==> config.mk <==
export PLATFORM = ihp-sg13g2
export DESIGN_NAME = pwm_spi_cfg
export DESIGN_NICKNAME = d
export VERILOG_FILES = /design/src/rtl/pwm_cfg_pkg.sv /design/src/rtl/spi_slave_shifter.sv /design/src/rtl/pwm_spi_cfg.sv
export SDC_FILE = /design/constraint.sdc
export NUM_CORES = 1
export LEC_CHECK = 0
export BUFFER_PORTS_ARGS = -buffer_cell sg13g2_buf_2
export CAP_MARGIN = 20
export CORE_ASPECT_RATIO = 1.1
export CORE_UTILIZATION = 45
export CTS_CLUSTER_SIZE = 5
export DETAILED_ROUTE_END_ITERATION = 6
export GPL_TIMING_DRIVEN = 0
export PLACE_DENSITY = 0.76
export SYNTH_ARGS = -nofsm -noshare
export SYNTH_HDL_FRONTEND = slang
export SYNTH_SLANG_ARGS = --single-unit
==> constraint.sdc <==
create_clock -name clk -period 1.7 [get_ports clk]
set_clock_uncertainty 0.1 [all_clocks]
set_input_delay 0.255 -clock clk [delete_from_list [all_inputs] [get_ports clk]]
set_output_delay 0.255 -clock clk [all_outputs]
set_load 0.01 [all_outputs]
==> src/rtl/pwm_cfg_pkg.sv <==
// Shared constants and types for the SPI configuration block of the PWM core:
// the register map, reset values, CTRL bit positions and the frame layout.
package pwm_cfg_pkg;

  localparam int DATA_W = 8;
  localparam int ADDR_W = 3;
  localparam int CTRL_W = 4;

  // Register map
  localparam logic [ADDR_W-1:0] ADDR_PERIOD    = 3'd0;
  localparam logic [ADDR_W-1:0] ADDR_PRESCALER = 3'd1;
  localparam logic [ADDR_W-1:0] ADDR_CTRL      = 3'd2;
  localparam logic [ADDR_W-1:0] ADDR_CH0_DUTY  = 3'd3;
  localparam logic [ADDR_W-1:0] ADDR_CH1_DUTY  = 3'd4;
  localparam logic [ADDR_W-1:0] ADDR_CH2_DUTY  = 3'd5;
  localparam logic [ADDR_W-1:0] ADDR_STATUS    = 3'd6;
  localparam logic [ADDR_W-1:0] ADDR_ID        = 3'd7;

  // Reset values
  localparam logic [DATA_W-1:0] DEF_PERIOD_RST = 8'hFF;
  localparam logic [DATA_W-1:0] PRESCALER_RST  = 8'h00;
  localparam logic [CTRL_W-1:0] CTRL_RST       = 4'h0;
  localparam logic [DATA_W-1:0] DUTY_RST       = 8'h00;

  // CTRL bit positions
  localparam int CTRL_TIMER_EN = 0;
  localparam int CTRL_CH0_EN   = 1;
  localparam int CTRL_CH1_EN   = 2;
  localparam int CTRL_CH2_EN   = 3;

  // Frame layout: 8 command bits followed by 8 data bits
  localparam int FRAME_BITS = 16;
  localparam int CMD_BITS   = 8;
  localparam int CNT_W      = $clog2(FRAME_BITS);
  localparam logic [CNT_W-1:0] CMD_LAST_BIT   = CNT_W'(CMD_BITS - 1);
  localparam logic [CNT_W-1:0] FRAME_LAST_BIT = CNT_W'(FRAME_BITS - 1);

  typedef enum logic [1:0] {
    ST_IDLE,
    ST_CMD,
    ST_DATA,
    ST_DONE
  } frame_state_t;

endpackage

==> src/rtl/spi_slave_shifter.sv <==
// SPI mode-0 slave front end: synchronises the SPI pins into clk, tracks the
// 16-bit frame and hands command, write data and read-load strobes to the
// register bank.
module spi_slave_shifter
  import pwm_cfg_pkg::*;
#(
  parameter int SYNC_STAGES = 2
) (
  input  logic              clk,
  input  logic              reset,
  input  logic              sclk,
  input  logic              cs_n,
  input  logic              mosi,
  output logic              miso,
  output logic              miso_oe,
  output logic              cmd_valid,
  output logic [ADDR_W-1:0] cmd_addr,
  output logic              cmd_write,
  output logic              wr_valid,
  output logic [DATA_W-1:0] wr_data,
  output logic              rd_load,
  input  logic [DATA_W-1:0] rd_data
);

  logic [SYNC_STAGES-1:0] sclk_sync, cs_sync, mosi_sync;
  logic                   sclk_d, cs_d;
  logic                   sclk_s, cs_s, mosi_s;
  logic                   sclk_rise, sclk_fall, cs_fall, cs_rise;

  frame_state_t           state, state_next;
  logic [CNT_W-1:0]       bit_cnt;
  logic [DATA_W-2:0]      rx_shift;
  logic [DATA_W-1:0]      rx_byte_next;
  logic [DATA_W-1:0]      tx_shift;
  logic                   tx_active;
  logic                   write_q;

  assign sclk_s = sclk_sync[SYNC_STAGES-1];
  assign cs_s   = cs_sync[SYNC_STAGES-1];
  assign mosi_s = mosi_sync[SYNC_STAGES-1];

  assign sclk_rise = sclk_s & ~sclk_d;
  assign sclk_fall = ~sclk_s & sclk_d;
  assign cs_fall   = ~cs_s & cs_d;
  assign cs_rise   = cs_s & ~cs_d;

  // Byte including the bit arriving on this rising edge
  assign rx_byte_next = {rx_shift, mosi_s};
  assign cmd_addr     = rx_byte_next[ADDR_W-1:0];
  assign cmd_write    = rx_byte_next[DATA_W-1];

  assign miso_oe = ~cs_s;
  assign miso    = tx_active & tx_shift[DATA_W-1] & (state == ST_DATA);

  // Pin synchronisers and edge-detect history; cs_n idles high out of reset
  always_ff @(posedge clk) begin
    // NOTE: every clocked assignment is non-blocking so all flops sample
    // pre-edge values, which is what makes the chains real shift registers.
    if (!reset) begin
      sclk_sync <= '0;
      cs_sync   <= '1;
      mosi_sync <= '0;
      sclk_d    <= 1'b0;
      cs_d      <= 1'b1;
    end else begin
      sclk_sync <= {sclk_sync[SYNC_STAGES-2:0], sclk};
      cs_sync   <= {cs_sync[SYNC_STAGES-2:0], cs_n};
      mosi_sync <= {mosi_sync[SYNC_STAGES-2:0], mosi};
      sclk_d    <= sclk_s;
      cs_d      <= cs_s;
    end
  end

  // Frame state register
  always_ff @(posedge clk) begin
    if (!reset) state <= ST_IDLE;
    else        state <= state_next;
  end

  // Next-state logic and command/read strobes
  always_comb begin
    // NOTE: defaults first so every path assigns every output; otherwise a
    // missed branch would infer a latch.
    state_next = state;
    cmd_valid  = 1'b0;
    rd_load    = 1'b0;
    case (state)
      ST_IDLE: if (cs_fall) state_next = ST_CMD;
      ST_CMD: begin
        if (cs_rise) begin
          state_next = ST_IDLE;
        end else if (sclk_rise && bit_cnt == CMD_LAST_BIT) begin
          state_next = ST_DATA;
          cmd_valid  = 1'b1;
          rd_load    = ~cmd_write;
        end
      end
      ST_DATA: begin
        if (cs_rise)                                         state_next = ST_IDLE;
        else if (sclk_rise && bit_cnt == FRAME_LAST_BIT)     state_next = ST_DONE;
      end
      ST_DONE: if (cs_rise) state_next = ST_IDLE;
      default: state_next = ST_IDLE;
    endcase
  end

  // Bit counter, RX/TX shift registers and the registered write strobe
  always_ff @(posedge clk) begin
    if (!reset) begin
      bit_cnt   <= '0;
      rx_shift  <= '0;
      tx_shift  <= '0;
      tx_active <= 1'b0;
      write_q   <= 1'b0;
      wr_valid  <= 1'b0;
      wr_data   <= '0;
    end else begin
      wr_valid <= 1'b0;
      if (state == ST_IDLE && cs_fall) begin
        bit_cnt   <= '0;
        tx_active <= 1'b0;
      end
      if ((state == ST_CMD || state == ST_DATA) && sclk_rise && !cs_rise) begin
        bit_cnt  <= bit_cnt + 1'b1;
        rx_shift <= rx_byte_next[DATA_W-2:0];
      end
      if (cmd_valid) begin
        write_q   <= cmd_write;
        tx_active <= 1'b0;
      end
      if (rd_load) tx_shift <= rd_data;
      // First falling edge of the data phase exposes the MSB; later ones shift
      if (state == ST_DATA && sclk_fall && !write_q) begin
        if (tx_active) tx_shift  <= {tx_shift[DATA_W-2:0], 1'b0};
        else           tx_active <= 1'b1;
      end
      if (state == ST_DATA && state_next == ST_DONE) begin
        wr_valid <= write_q;
        wr_data  <= rx_byte_next;
      end
    end
  end

endmodule

==> src/rtl/pwm_spi_cfg.sv <==
// SPI-programmable configuration register bank for the PWM core. PERIOD and
// duty cycles are double-buffered and move to the core on a period boundary
// (or continuously while the timer is stopped); status bits are sticky.
module pwm_spi_cfg
  import pwm_cfg_pkg::*;
#(
  parameter int                SYNC_STAGES = 2,
  parameter logic [DATA_W-1:0] ID_VALUE    = 8'hA5,
  parameter logic [DATA_W-1:0] PERIOD_RST  = DEF_PERIOD_RST
) (
  input  logic              clk,
  input  logic              reset,
  input  logic              sclk,
  input  logic              cs_n,
  input  logic              mosi,
  output logic              miso,
  output logic              miso_oe,
  input  logic              period_complete,
  input  logic              timer_overflow,
  output logic [DATA_W-1:0] period,
  output logic [DATA_W-1:0] prescaler,
  output logic              timer_enable,
  output logic              ch0_enable,
  output logic              ch1_enable,
  output logic              ch2_enable,
  output logic [DATA_W-1:0] ch0_duty_cycle,
  output logic [DATA_W-1:0] ch1_duty_cycle,
  output logic [DATA_W-1:0] ch2_duty_cycle
);

  logic              cmd_valid, cmd_write, wr_valid, rd_load;
  logic [ADDR_W-1:0] cmd_addr, wr_addr;
  logic [DATA_W-1:0] wr_data, rd_data;

  logic [DATA_W-1:0] period_shadow, ch0_shadow, ch1_shadow, ch2_shadow;
  logic [CTRL_W-1:0] ctrl;
  logic [1:0]        sticky, pulses, status_now;
  logic              transfer, status_clear;

  spi_slave_shifter #(.SYNC_STAGES(SYNC_STAGES)) u_shifter (
    .clk       (clk),
    .reset     (reset),
    .sclk      (sclk),
    .cs_n      (cs_n),
    .mosi      (mosi),
    .miso      (miso),
    .miso_oe   (miso_oe),
    .cmd_valid (cmd_valid),
    .cmd_addr  (cmd_addr),
    .cmd_write (cmd_write),
    .wr_valid  (wr_valid),
    .wr_data   (wr_data),
    .rd_load   (rd_load),
    .rd_data   (rd_data)
  );

  assign timer_enable = ctrl[CTRL_TIMER_EN];
  assign ch0_enable   = ctrl[CTRL_CH0_EN];
  assign ch1_enable   = ctrl[CTRL_CH1_EN];
  assign ch2_enable   = ctrl[CTRL_CH2_EN];

  assign transfer     = period_complete | ~ctrl[CTRL_TIMER_EN];
  assign pulses       = {timer_overflow, period_complete};
  assign status_now   = sticky | pulses;
  assign status_clear = rd_load && cmd_addr == ADDR_STATUS;

  // Remember the target of a write command until its data byte arrives
  always_ff @(posedge clk) begin
    if (!reset)                     wr_addr <= '0;
    else if (cmd_valid && cmd_write) wr_addr <= cmd_addr;
  end

  // Write commit into shadows and immediate registers; RO addresses ignored
  always_ff @(posedge clk) begin
    if (!reset) begin
      period_shadow <= PERIOD_RST;
      ch0_shadow    <= DUTY_RST;
      ch1_shadow    <= DUTY_RST;
      ch2_shadow    <= DUTY_RST;
      prescaler     <= PRESCALER_RST;
      ctrl          <= CTRL_RST;
    end else if (wr_valid) begin
      case (wr_addr)
        ADDR_PERIOD:    period_shadow <= wr_data;
        ADDR_PRESCALER: prescaler     <= wr_data;
        ADDR_CTRL:      ctrl          <= wr_data[CTRL_W-1:0];
        ADDR_CH0_DUTY:  ch0_shadow    <= wr_data;
        ADDR_CH1_DUTY:  ch1_shadow    <= wr_data;
        ADDR_CH2_DUTY:  ch2_shadow    <= wr_data;
        default: ;
      endcase
    end
  end

  // Shadow-to-active transfer; a same-clk write is seen one transfer later
  always_ff @(posedge clk) begin
    if (!reset) begin
      period         <= PERIOD_RST;
      ch0_duty_cycle <= DUTY_RST;
      ch1_duty_cycle <= DUTY_RST;
      ch2_duty_cycle <= DUTY_RST;
    end else if (transfer) begin
      period         <= period_shadow;
      ch0_duty_cycle <= ch0_shadow;
      ch1_duty_cycle <= ch1_shadow;
      ch2_duty_cycle <= ch2_shadow;
    end
  end

  // Sticky status; a pulse coincident with the read-clear survives it
  always_ff @(posedge clk) begin
    if (!reset)            sticky <= '0;
    else if (status_clear) sticky <= pulses;
    else                   sticky <= status_now;
  end

  // Read mux, sampled into the TX register on rd_load
  always_comb begin
    rd_data = '0;
    case (cmd_addr)
      ADDR_PERIOD:    rd_data = period_shadow;
      ADDR_PRESCALER: rd_data = prescaler;
      ADDR_CTRL:      rd_data = {{(DATA_W-CTRL_W){1'b0}}, ctrl};
      ADDR_CH0_DUTY:  rd_data = ch0_shadow;
      ADDR_CH1_DUTY:  rd_data = ch1_shadow;
      ADDR_CH2_DUTY:  rd_data = ch2_shadow;
      ADDR_STATUS:    rd_data = {{(DATA_W-2){1'b0}}, status_now};
      ADDR_ID:        rd_data = ID_VALUE;
      default:        rd_data = '0;
    endcase
  end

endmodule

# Yosys cells after proc, flatten, opt, wreduce, memory -nomap -nowiden
# Cells that the tools add are included.
# Widths: inputs -> output; s select.
# classes
add_sub_neg	1
eq_ne	18
mux	24
n_bitwise	14
n_reduce_logical	24
# op_table
operator	n
$pmux 8 s8	1
$mux 8	3
$eq 3x3->1 const B	6
$mux 2	7
$reduce_and 2->1	7
$eq 3x2->1 const B	4
$logic_and 1x1->1	10
$mux 1	10
$mux 4	2
$pmux 2 s4	1
$and 1x1->1	6
$eq 2x2->1 const B	3
$eq 3x1->1 const B	2
$logic_not 3->1	2
$not 1->1	6
$add 4x1->4 const B	1
$eq 4x3->1 const B	1
$eq 4x4->1 const B	1
$eq 2x1->1 const B	1
$logic_not 1->1	2
$logic_not 2->1	1
$or 2x2->2	1
$reduce_bool 2->1	1
$logic_or 1x1->1	1
$or 1x1->1	1
# word_totals
ff_bits	121
output_inout_bits	46
word_cells	106

# Depth between registers and ports, before layout
# Gate-level depths: netlist of the first run.
# logic_depth
word_depth	9
mapped_depth	7
depth_no_buf	5

# Cells and area by module
# A second synthesis of the first run with hierarchy kept.
# unflattened
hier_cells	577
area_unflattened_um2	10621.0
# by_module_without_submodules
module	n_inst	cells_per_inst	area_each_um2	seq_area_each_um2
pwm_spi_cfg	1	360	7070.2	3968.1
spi_slave_shifter	1	217	3550.8	1959.6

# Least setup slack after synthesis of the first run
# No wires, ideal clock.
# synth_path
path_type	reg2reg
from	register u_shifter.bit_cnt[0]
to	register u_shifter.tx_shift[3]
arrival_ps	974
setup_slack_ps	502
stages_incl_launch_ff	8
path_buffers	2
cell_sequence	dfrbpq_1 -> nand3_1 -> buf_4 -> or4_1 -> or2_1 -> buf_4 -> nor4_2 -> nor3_2
# synth_via
elab_chain_cells	8
# synth_lines
element	line_no	rtl
start: declaration	spi_slave_shifter.sv:31	logic [CNT_W-1:0] bit_cnt;
start signal: assignment	spi_slave_shifter.sv:124	bit_cnt <= bit_cnt + 1'b1;
$eq 4x3->1 (*)	spi_slave_shifter.sv:92	end else if (sclk_rise && bit_cnt == CMD_LAST_BIT) begin
$logic_and 1x1->1 (*)	spi_slave_shifter.sv:92	
$mux 1 (*)	spi_slave_shifter.sv:92	
$mux 1 (*)	spi_slave_shifter.sv:90	if (cs_rise) begin
$mux 1 (*)	spi_slave_shifter.sv:87	case (state)
$mux 8 (*)	spi_slave_shifter.sv:131	if (rd_load) tx_shift <= rd_data;
$mux 8	spi_slave_shifter.sv:134	if (tx_active) tx_shift <= {tx_shift[DATA_W-2:0], 1'b0};
$mux 8 (*)	spi_slave_shifter.sv:133	if (state == ST_DATA && sclk_fall && !write_q) begin
end signal: assignment	spi_slave_shifter.sv:131	
end signal: assignment	spi_slave_shifter.sv:134	
end: declaration	spi_slave_shifter.sv:34	logic [DATA_W-1:0] tx_shift;
# Mark *: on every way between the ends. The rest lies on a longest branch, timed or not.
# A chain may end at the register's enable or synchronous reset.

# Worst setup path after layout of the first run
# layout_path
from	register u_shifter.rx_shift[1]
to	register u_shifter.tx_shift[6]
# layout_via
elab_chain_cells	5
# layout_lines
element	line_no	rtl
start: declaration	spi_slave_shifter.sv:32	logic [DATA_W-2:0] rx_shift;
start signal: assignment	spi_slave_shifter.sv:125	rx_shift <= rx_byte_next[DATA_W-2:0];
$eq 3x3->1, or another cell as far along	pwm_spi_cfg.sv:120	case (cmd_addr)
$pmux 8 s8 (*)	pwm_spi_cfg.sv:120	
$mux 8 (*)	spi_slave_shifter.sv:131	
$mux 8	spi_slave_shifter.sv:134	
$mux 8 (*)	spi_slave_shifter.sv:133	
# Marked as above.

==> impl_metrics.toml, run 1 <==
[critical_path]
cp_max_fo = 8
crit_chain = "buf_2 -> buf_1 -> buf_4 -> buf_2 -> mux4_1 -> a221oi_1 -> nor3_2"
worstSetupStartpoint = "u_shifter.rx_shift[1]"
crit_buf_inv = 4
crit_path_frequent_cell = "buf_2"
endpoint_kind = "register"
cp_top_family = "buffers and inverters"
required_ns = 1.84
crit_cells = 7
path_class = "register to register"
reg2reg_slack_ns = 0.11
endpoint = "u_shifter.tx_shift[6]"
cp.arrival_ns = 1.73
worst_setup_path_start_kind = "register"
crit-reg2reg-launch = "u_shifter.rx_shift[1]"
r2r_end = "u_shifter.tx_shift[6]"
reg2reg_depth = 7
slowest_stage = "a221oi_1"
slowest_delay_ns = 0.23

[outcome]
violations = "max-fanout violations"
status = "complete, but fails checks"

[die]
fp-row-count = 42
die_y_um = 195.2
taps = 0
die_area_mm2 = 0.03527
coreArea_mm2 = 0.02301
die_w_um = 180.7
pin_count = 53
start_util = 0.4563

[sta]
finalHoldViolations = 0
fin_ws_ns = 0.1099
rsz0062_at_grt = "false"
drv_slew = 0
drv_fanout = 1
fin_crit_sh = 0.9354
worstMarginPinSlew_ns = 0.3075
relSlewSlack = 0.8774
max_freq_mhz = 628.9
fin_tns_setup_ns = 0
setup_violations = 0
fin_crit_ns = 1.590

[finish]
nets = 878
antenna_cells = 0
fin_util = 0.5954
area_delta_synth_final_pct = 30.48
drive_above_1_share = 0.1689
final_cells = 876

[placed_design]
port_buffers = 51
place_congestion = 0.5035
dp.cells = 816
dp_slack_ns = -0.06139
place_hpwl_um = 17160

[flow_run]
maxCapViolCount = 0

[clocking]
htreeDepth = 5
clock-root-buffer = "buf_8"
post-cts-setup-buffer-count = 0
clock_sinks = 121
path_clk_slew_ns = 0.03
clock_path_buffers = 3
cts_tree = "built"
clock_latency_ns = 0.37
numCtsBuffers = 49

[logic_synthesis]
synthTopCellsByArea = "dfrbpq_1 (56%), nand2_1 (8.8%), a21oi_1 (7.6%)"
synth_seq_cells = 121
synth_top_area_share = 0.5645
avgSynthCellArea_um2 = 17.22
synth.distinct_cells = 33
synth-seq-area-share = 0.5645
synth_warnings = 1
synth_top_cell_by_area = "dfrbpq_1"
netlist_area_mm2 = 0.01050
synthCells = 610

[drt]
metal4WireLength_um = 1317
drc = 0
routed_wl_um = 22870
post_drt_wl_per_cell_um = 26.11
avgViaCountPerCell = 5.705
routed-via-count = 4998
postRouteAntennaNets = 0
dr_wl_metal3_um = 9285
wl_metal2_um = 12270
first_pass_iters = 4
drt-initial-drc-count = 353

[power]
ir_drop_mv = 11.73
powerDensity_mw_per_mm2 = 572.9
p_leak_nw = 666.8
finalPower_mw = 7.850

[hold_path]
holdCritStartpoint = "timer_overflow"
hp-class = "input pin to register"

[grt]
grt_usage = 0.08807
grt_pass1_vias = 5026
metal2_usage = 0.2335
antenna_found_initial = 0
grt_pass1_wl_um = 35150
globalRouteOverflowTotal = 0
grt_use_metal3 = 0.1272
busiest_layer = "Metal2"
grt.metal4_usage = 0.004556
grt_max_degree = 17
==> cell usage after synthesis <==
library cell	instances
mux2_1	9
tiehi	1
or4_1	2
nor2b_2	1
inv_1	9
buf_4	6
buf_8	3
o21ai_1	32
buf_1	27
nor3_1	7
nand2b_2	3
nor2_1	25
a22oi_1	7
mux4_1	4
nand3_1	25
a221oi_1	5
nor4_2	2
nor2_2	3
xor2_1	1
nand2_2	8
nand4_1	3
nand3b_1	3
nand2b_1	26
nor3_2	9
dfrbpq_1	121
nand2_1	127
nor2b_1	18
and3_1	4
and2_1	17
xnor2_1	1
or2_1	3
buf_2	10
a21oi_1	88
==> stage by stage <==
| step | cell area [um2] | hold WS, ns |
|---|---|---|
| 2_1_floorplan | 11370 | 0.1490 |
| 3_3_place_gp | 11840 | 0.1505 |
| 3_5_place_dp | 12090 | 0.1564 |
| 4_1_cts | 13700 | 0.02404 |
| 5_1_grt | 13700 | 0.05020 |
| 6_report | 13700 | 0.03900 |
==> final cells by class <==
| type | instances | area (um2) |
|---|---|---|
| buffer | 46 | 444.5 |
| clock buffer | 49 | 1504 |
| clock inverter | 7 | 38.10 |
| fill | 1227 | 9312 |
| inverter | 9 | 48.99 |
| multi-input combinational | 433 | 4073 |
| sequential | 121 | 5928 |
| tie | 121 | 878.2 |
| timing repair buffer | 90 | 787.5 |
==> cells in the final DEF (no fill, tap or decap), types with 18 or more instances in the layout <==
cell type,n
a21oi_1,88
o21ai_1,32
nand2_1,127
tiehi,121
buf_8,36
nand2b_1,26
buf_1,59
nor2_1,25
dfrbpq_1,121
nor2b_1,18
buf_2,64
nand3_1,25
==> cells by family (layout without fill, tap and decap cells) <==
family                 Yosys count  count (layout)  synth area share
AND/OR/NAND/NOR                286             286            0.2372
AO/OA/AOI/OAI                  132             132            0.1178
flip-flops                     121             121            0.5645
buffers and inverters           55             201           0.04699
multiplexers                    13              13           0.03006
XOR/XNOR                         2               2          0.002764
other                            1             121         0.0006911
==> worst register-to-register path: cells and delay by family (launching register included) <==
| family | cells | stage delay, ns |
|---|---|---|
| AO/OA/AOI/OAI | 1 | 0.23 |
| buffers and inverters | 4 | 0.66 |
| flip-flops | 1 | 0.22 |
| multiplexers | 1 | 0.18 |
| AND/OR/NAND/NOR | 1 | 0.09 |
==> power by group <==
part,switching (mW),total (mW),internal [mW]
sequential,0.00361,3.81,3.81
clock,1.10,3.90,2.80
combinational,0.0966,0.137,0.0408
total,1.20,7.85,6.65
==> worst min-delay path by stage <==
stage                                   to  slack, ns  depth (start not counted)
finish                           sticky[1]       0.04                          3
detailed placement  u_shifter.mosi_sync[1]       0.16                          1
CTS                              sticky[1]       0.02                          3
global placement    u_shifter.sclk_sync[1]       0.15                          1
floorplan           u_shifter.mosi_sync[1]       0.15                          1
global route                     sticky[0]       0.05                          3
==> metal layers <==
layer	vias up	part of all wire
Metal5	-	0
Metal4	0	0.058
Metal3	169	0.41
Metal2	2259	0.54
Metal1	2570	-
==> sequential cells by signal (all words and copies together) (netlist names), 2 cells and up <==
signal	flops
wr_addr	3
ch1_shadow	8
sticky	2
prescaler	8
u_shifter.mosi_sync	2
u_shifter.bit_cnt	4
ctrl	4
u_shifter.wr_data	8
u_shifter.sclk_sync	2
ch0_duty_cycle	8
period	8
u_shifter.rx_shift	7
u_shifter.cs_sync	2
ch1_duty_cycle	8
u_shifter.state	2
u_shifter.tx_shift	8
period_shadow	8
ch2_duty_cycle	8
ch2_shadow	8
ch0_shadow	8
==> timing repair <==
action / CTS / global route
hold buffers: 4 / 0
resized for setup: 0 / 3
endpoints found under the setup margin: 0 / 9
endpoints found under the hold margin: 5 / 0
Note: power is estimated with default switching activity, not from simulation.
==> inputs of run 2 (changes only) <==
CORE_ASPECT_RATIO = not set   (was 1.1)
==> run 2 against run 1 <==
Net effect:
- the flow still finishes with violations (max-fanout violations)
- combinational power decreased by 4%
- cell count shrank 0.11%
- critical path depth rose by 1
- global-route usage barely moved
- critical endpoint is now u_shifter.tx_shift[5]
- sequential share of layout area grew 0.063 points
- via count fell by 0.12%
- sequential power barely moved
- critical path type unchanged
- non-clock buffer count down 1
- die area about the same
- highest routed layer unchanged
- clock-buffer cell count stayed put
- worst hold slack worse by 0.025 ns
==> impl_metrics.toml, run 2 (synthesis gave the netlist of run 1 again) <==
[outcome]
status = "complete, but fails checks"
violations = "max-fanout violations"

[sta]
drv_slew = 0
max_freq_mhz = 626.3
worstMarginPinSlew_ns = 0.2923
fin_ws_ns = 0.1034
finalHoldViolations = 0
drv_fanout = 1
fin_crit_sh = 0.9392
setup_violations = 0
rsz0062_at_grt = "false"
holdWs_ns = 0.01416
relSlewSlack = 0.8834
fin_crit_ns = 1.597
fin_tns_setup_ns = 0

[finish]
n_fill_cell = 1192
final_cell_mix = "nand2_1 (127), dfrbpq_1 (121), tiehi (121), a21oi_1 (88), buf_2 (62)"
final_common_cell = "nand2_1"
area_delta_synth_final_pct = 30.29
antenna_cells = 0
final_area_mm2 = 0.01368
ff_latch_area_mm2 = 0.005928
nets = 877
multiInputGateArea_mm2 = 0.004073
fin_util = 0.5947
drive_above_1_share = 0.1669

[critical_path]
crit_path_frequent_cell = "buf_1"
cp_max_fo = 8
r2r_end = "u_shifter.tx_shift[5]"
crit_chain = "buf_2 -> buf_1 -> buf_8 -> buf_1 -> o21ai_1 -> a22oi_1 -> nand3_1 -> a21oi_1"
slowest_stage = "buf_1"
cp_top_family = "buffers and inverters"
slowest_delay_ns = 0.25
crit_cells = 8
crit_buf_inv = 4
worst_setup_path_start_kind = "register"
required_ns = 1.84
endpoint_kind = "register"
reg2reg_slack_ns = 0.10
crit-reg2reg-launch = "u_shifter.mosi_sync[1]"
cp.arrival_ns = 1.74
reg2reg_depth = 8
path_class = "register to register"

[grt]
globalRouteOverflowTotal = 0
antenna_found_initial = 0
grt_pass1_vias = 5013
grt_pass1_wl_um = 34970
grt_usage = 0.08817
grt_max_degree = 17

[drt]
drc = 0
routed-via-count = 4992
postRouteAntennaNets = 0
routed_wl_um = 22850
first_pass_iters = 5
post_drt_wl_per_cell_um = 26.11
avgViaCountPerCell = 5.705
drt-initial-drc-count = 296

[placed_design]
dp_slack_ns = -0.07653
place_hpwl_um = 17120
port_buffers = 51
place_congestion = 0.5044
place_area_mm2 = 0.01209

[clocking]
clock-root-buffer = "buf_8"
numCtsBuffers = 49
clock_path_buffers = 3
clock_sinks = 121
clock_latency_ns = 0.37
path_clk_slew_ns = 0.02
htreeDepth = 5
cts_tree = "built"

[die]
taps = 0
start_util = 0.4565
fp-row-count = 40
die_y_um = 187.8
coreArea_mm2 = 0.02301
die_w_um = 187.8
pin_count = 53
die_area_mm2 = 0.03526

[hold_path]
hp-class = "input pin to register"
whs_path_depth = 3
min_to = "wr_addr[0]"
holdCritStartpoint = "reset"

[power]
p_leak_nw = 668.2
powerDensity_mw_per_mm2 = 573.6
ir_drop_mv = 23.69

[flow_run]
maxCapViolCount = 0
run 2: how the worst max path moves through the flow:
| stage | from | to | slack, ns |
|---|---|---|---|
| CTS | u_shifter.state[1] | u_shifter.state[0] | 0.11 |
| finish | u_shifter.mosi_sync[1] | u_shifter.tx_shift[5] | 0.10 |
| floorplan | u_shifter.bit_cnt[0] | u_shifter.tx_shift[3] | 0.50 |
| detailed placement | reset | ch0_shadow[2] | -0.08 |
| global placement | u_shifter.bit_cnt[0] | u_shifter.tx_shift[6] | 0.36 |
| global route | u_shifter.mosi_sync[1] | u_shifter.tx_shift[5] | 0.05 |
run 2: timing repair:
item,CTS,global route
hold buffers,3,0
setup buffers,0,0
hold endpoints to repair,3,0
endpoints found under the setup margin,0,2
resized for setup,0,1
run 2: routing by layer:
metal | share of wire | global-route usage | wire, um
Metal2 | 0.53 | 0.2322 | 12070
Metal3 | 0.42 | 0.1285 | 9497
Metal4 | 0.056 | 0.004539 | 1278
Metal5 | 0 | 0 | 0
run 2: through the flow:
step	total power, mW	cells
2_1_floorplan	3.924	730
3_3_place_gp	3.952	781
3_5_place_dp	3.964	816
4_1_cts	7.863	875
5_1_grt	8.035	875
6_report	7.848	875
run 2: final cells by class:
cell class	instances	area share
buffer	46	0.03249
clock buffer	49	0.1099
clock inverter	7	0.002785
inverter	9	0.003580
multi-input combinational	433	0.2977
sequential	121	0.4332
tie	121	0.06418
timing repair buffer	89	0.05609
run 2: power by group:
part / switching [mW] / internal (mW) / total [mW]
clock: 1.11 / 2.80 / 3.90
sequential: 0.00385 / 3.81 / 3.81
combinational: 0.0926 / 0.0394 / 0.132
run 2: worst min-delay path: cells and delay by family:
family,cells,cell delay [ns]
AO/OA/AOI/OAI,1,0.05
AND/OR/NAND/NOR,1,0.05
buffers and inverters,1,0.09
==> inputs of run 3 (changes only) <==
clock period = 1.6 ns   (was 1.7 ns; I/O delays follow)
==> run 3 against run 2 <==
Net effect:
- the flow still finishes with violations (max-fanout violations)
- via count increased by 0.38%
- non-clock buffer count rose by 2
- sequential share of layout area shrank 0.11 points
- global-route usage barely moved
- wire length increased by 0.75%
- critical path type unchanged
- highest routed layer is now Metal5
==> impl_metrics.toml, run 3 (synthesis gave the netlist of run 1 again) <==
[drt]
postRouteAntennaNets = 0
avgViaCountPerCell = 5.714
dr.max_layer_used = "Metal5"
first_pass_iters = 5
routed_wl_um = 23020
drt-initial-drc-count = 292
wl_metal2_um = 12090
metal4WireLength_um = 1369
routed-via-count = 5011
post_drt_wl_per_cell_um = 26.25
drc = 0
dr_wl_metal3_um = 9555

[placed_design]
dp.cells = 816
place_hpwl_um = 17120
place_congestion = 0.5044
port_buffers = 51
place_area_mm2 = 0.01209

[clocking]
post-cts-setup-buffer-count = 0
clock_sinks = 121
clock_latency_ns = 0.37
numCtsBuffers = 49
clock-root-buffer = "buf_8"
htreeDepth = 5
clock_path_buffers = 3
cts_tree = "built"
path_clk_slew_ns = 0.02

[finish]
antenna_cells = 0
drive_above_1_share = 0.1688
nets = 879
area_delta_synth_final_pct = 30.63
final_area_mm2 = 0.01372
fin_util = 0.5963
n_fill_cell = 1190
final_cells = 877
final_common_cell = "nand2_1"
final_cell_mix = "nand2_1 (127), dfrbpq_1 (121), tiehi (121), a21oi_1 (88), buf_2 (64)"

[flow_run]
maxCapViolCount = 0

[critical_path]
crit_chain = "buf_2 -> buf_2 -> buf_8 -> buf_1 -> o21ai_1 -> a22oi_1 -> nand3_1 -> a21oi_1"
worst_setup_path_start_kind = "register"
reg2reg_depth = 8
crit_path_frequent_cell = "buf_2"
crit_buf_inv = 4
cp.arrival_ns = 1.63
path_class = "register to register"
cp_top_family = "buffers and inverters"
required_ns = 1.74
slowest_stage = "dfrbpq_1"
endpoint_kind = "register"
reg2reg_slack_ns = 0.12
r2r_end = "u_shifter.tx_shift[5]"
crit-reg2reg-launch = "u_shifter.mosi_sync[1]"
cp_max_fo = 8
slowest_delay_ns = 0.23

[hold_path]
holdCritStartpoint = "timer_overflow"
whs_path_depth = 3
hp-class = "input pin to register"
min_to = "sticky[1]"

[sta]
fin_crit_sh = 0.9274
rsz0062_at_grt = "false"
setup_violations = 0
holdWs_ns = 0.01149
drv_fanout = 1
worstMarginPinSlew_ns = 0.3171
max_freq_mhz = 673.9
drv_slew = 0
fin_crit_ns = 1.484
relSlewSlack = 0.8735
finalHoldViolations = 0

[power]
p_leak_nw = 666.8
sequentialPowerShare = 0.485
pwr-share-clk = 0.497
intPower_mw = 7.062
switchingPower_mw = 1.282
ir_drop_mv = 25.29
finalPower_mw = 8.345
powerDensity_mw_per_mm2 = 608.3
power_frac_comb = 0.017
sw_frac_of_total = 0.1537

[die]
die_y_um = 187.8
start_util = 0.4565
pin_count = 53
taps = 0
die_w_um = 187.8
fp-row-count = 40
die_area_mm2 = 0.03526
coreArea_mm2 = 0.02301

[grt]
grt_max_degree = 17
grt_pass1_wl_um = 35090
grt_usage = 0.08853
antenna_found_initial = 0
globalRouteOverflowTotal = 0
grt_pass1_vias = 5024

[outcome]
violations = "max-fanout violations"
status = "complete, but fails checks"
[run 3: changes by cell type in the layout (fill, tap and decap cells not counted)]
cell / change
buf_1: -2
dlygate4sd3_1: +2
buf_2: +2
[run 3: through the flow]
step	TNS (ns)	setup slack, ns
after global routing	0	0.06377
after floorplan	0	0.4023
after global placement	0	0.2595
after CTS	0	0.009449
after detailed placement	-2.343	-0.1615
final	0	0.1162
[run 3: cell type report]
class	count	area [um2]	area share
inverters	9	48.99	0.003571
clock inverters	7	38.10	0.002777
repair buffers	91	803.8	0.05859
flip-flops and latches	121	5928	0.4321
multi-input cells	433	4073	0.2969
clock buffers	49	1504	0.1096
tie cells	121	878.2	0.06401
plain buffers	46	444.5	0.03240
[run 3: per-layer routing]
layer,vias to the layer above,global-route usage
Metal3,191,0.1289
Metal5,-,0
Metal2,2246,0.2334
Metal4,4,0.004539
Metal1,2570,-
[run 3: worst max-delay path by stage]
stage,slack [ns],cells after the start,from,endpoint
3_3_place_gp,0.26,7,u_shifter.bit_cnt[0],u_shifter.tx_shift[6]
3_5_place_dp,-0.16,8,reset,ch0_shadow[2]
2_1_floorplan,0.40,7,u_shifter.bit_cnt[0],u_shifter.tx_shift[3]
6_report,0.12,8,u_shifter.mosi_sync[1],u_shifter.tx_shift[5]
4_1_cts,0.009,8,u_shifter.state[1],u_shifter.state[0]
5_1_grt,0.06,8,u_shifter.state[1],u_shifter.state[0]
[run 3: repair_timing]
item | 4_1_cts | 5_1_grt
endpoints found under the setup margin | 0 | 10
hold endpoints to repair | 4 | 0
gates resized for setup | 0 | 3
hold buffers | 5 | 0
[run 3: worst register-to-register path, stage delays in order (launching register included)]
cell and delay, ns:
dfrbpq_1 0.23, buf_2 0.15, buf_2 0.18, buf_8 0.11, buf_1 0.17, o21ai_1 0.09
a22oi_1 0.10, nand3_1 0.14, a21oi_1 0.09
[run 3: power groups by stage]
stage          registers, mW  clock network, mW  logic (mW)
3_3_place_gp            4.08                  0       0.117
5_1_grt                 4.05               4.33       0.163
3_5_place_dp            4.08                  0       0.130
2_1_floorplan           4.08                  0      0.0893
6_report                4.05               4.15       0.144
4_1_cts                 4.05               4.17       0.138
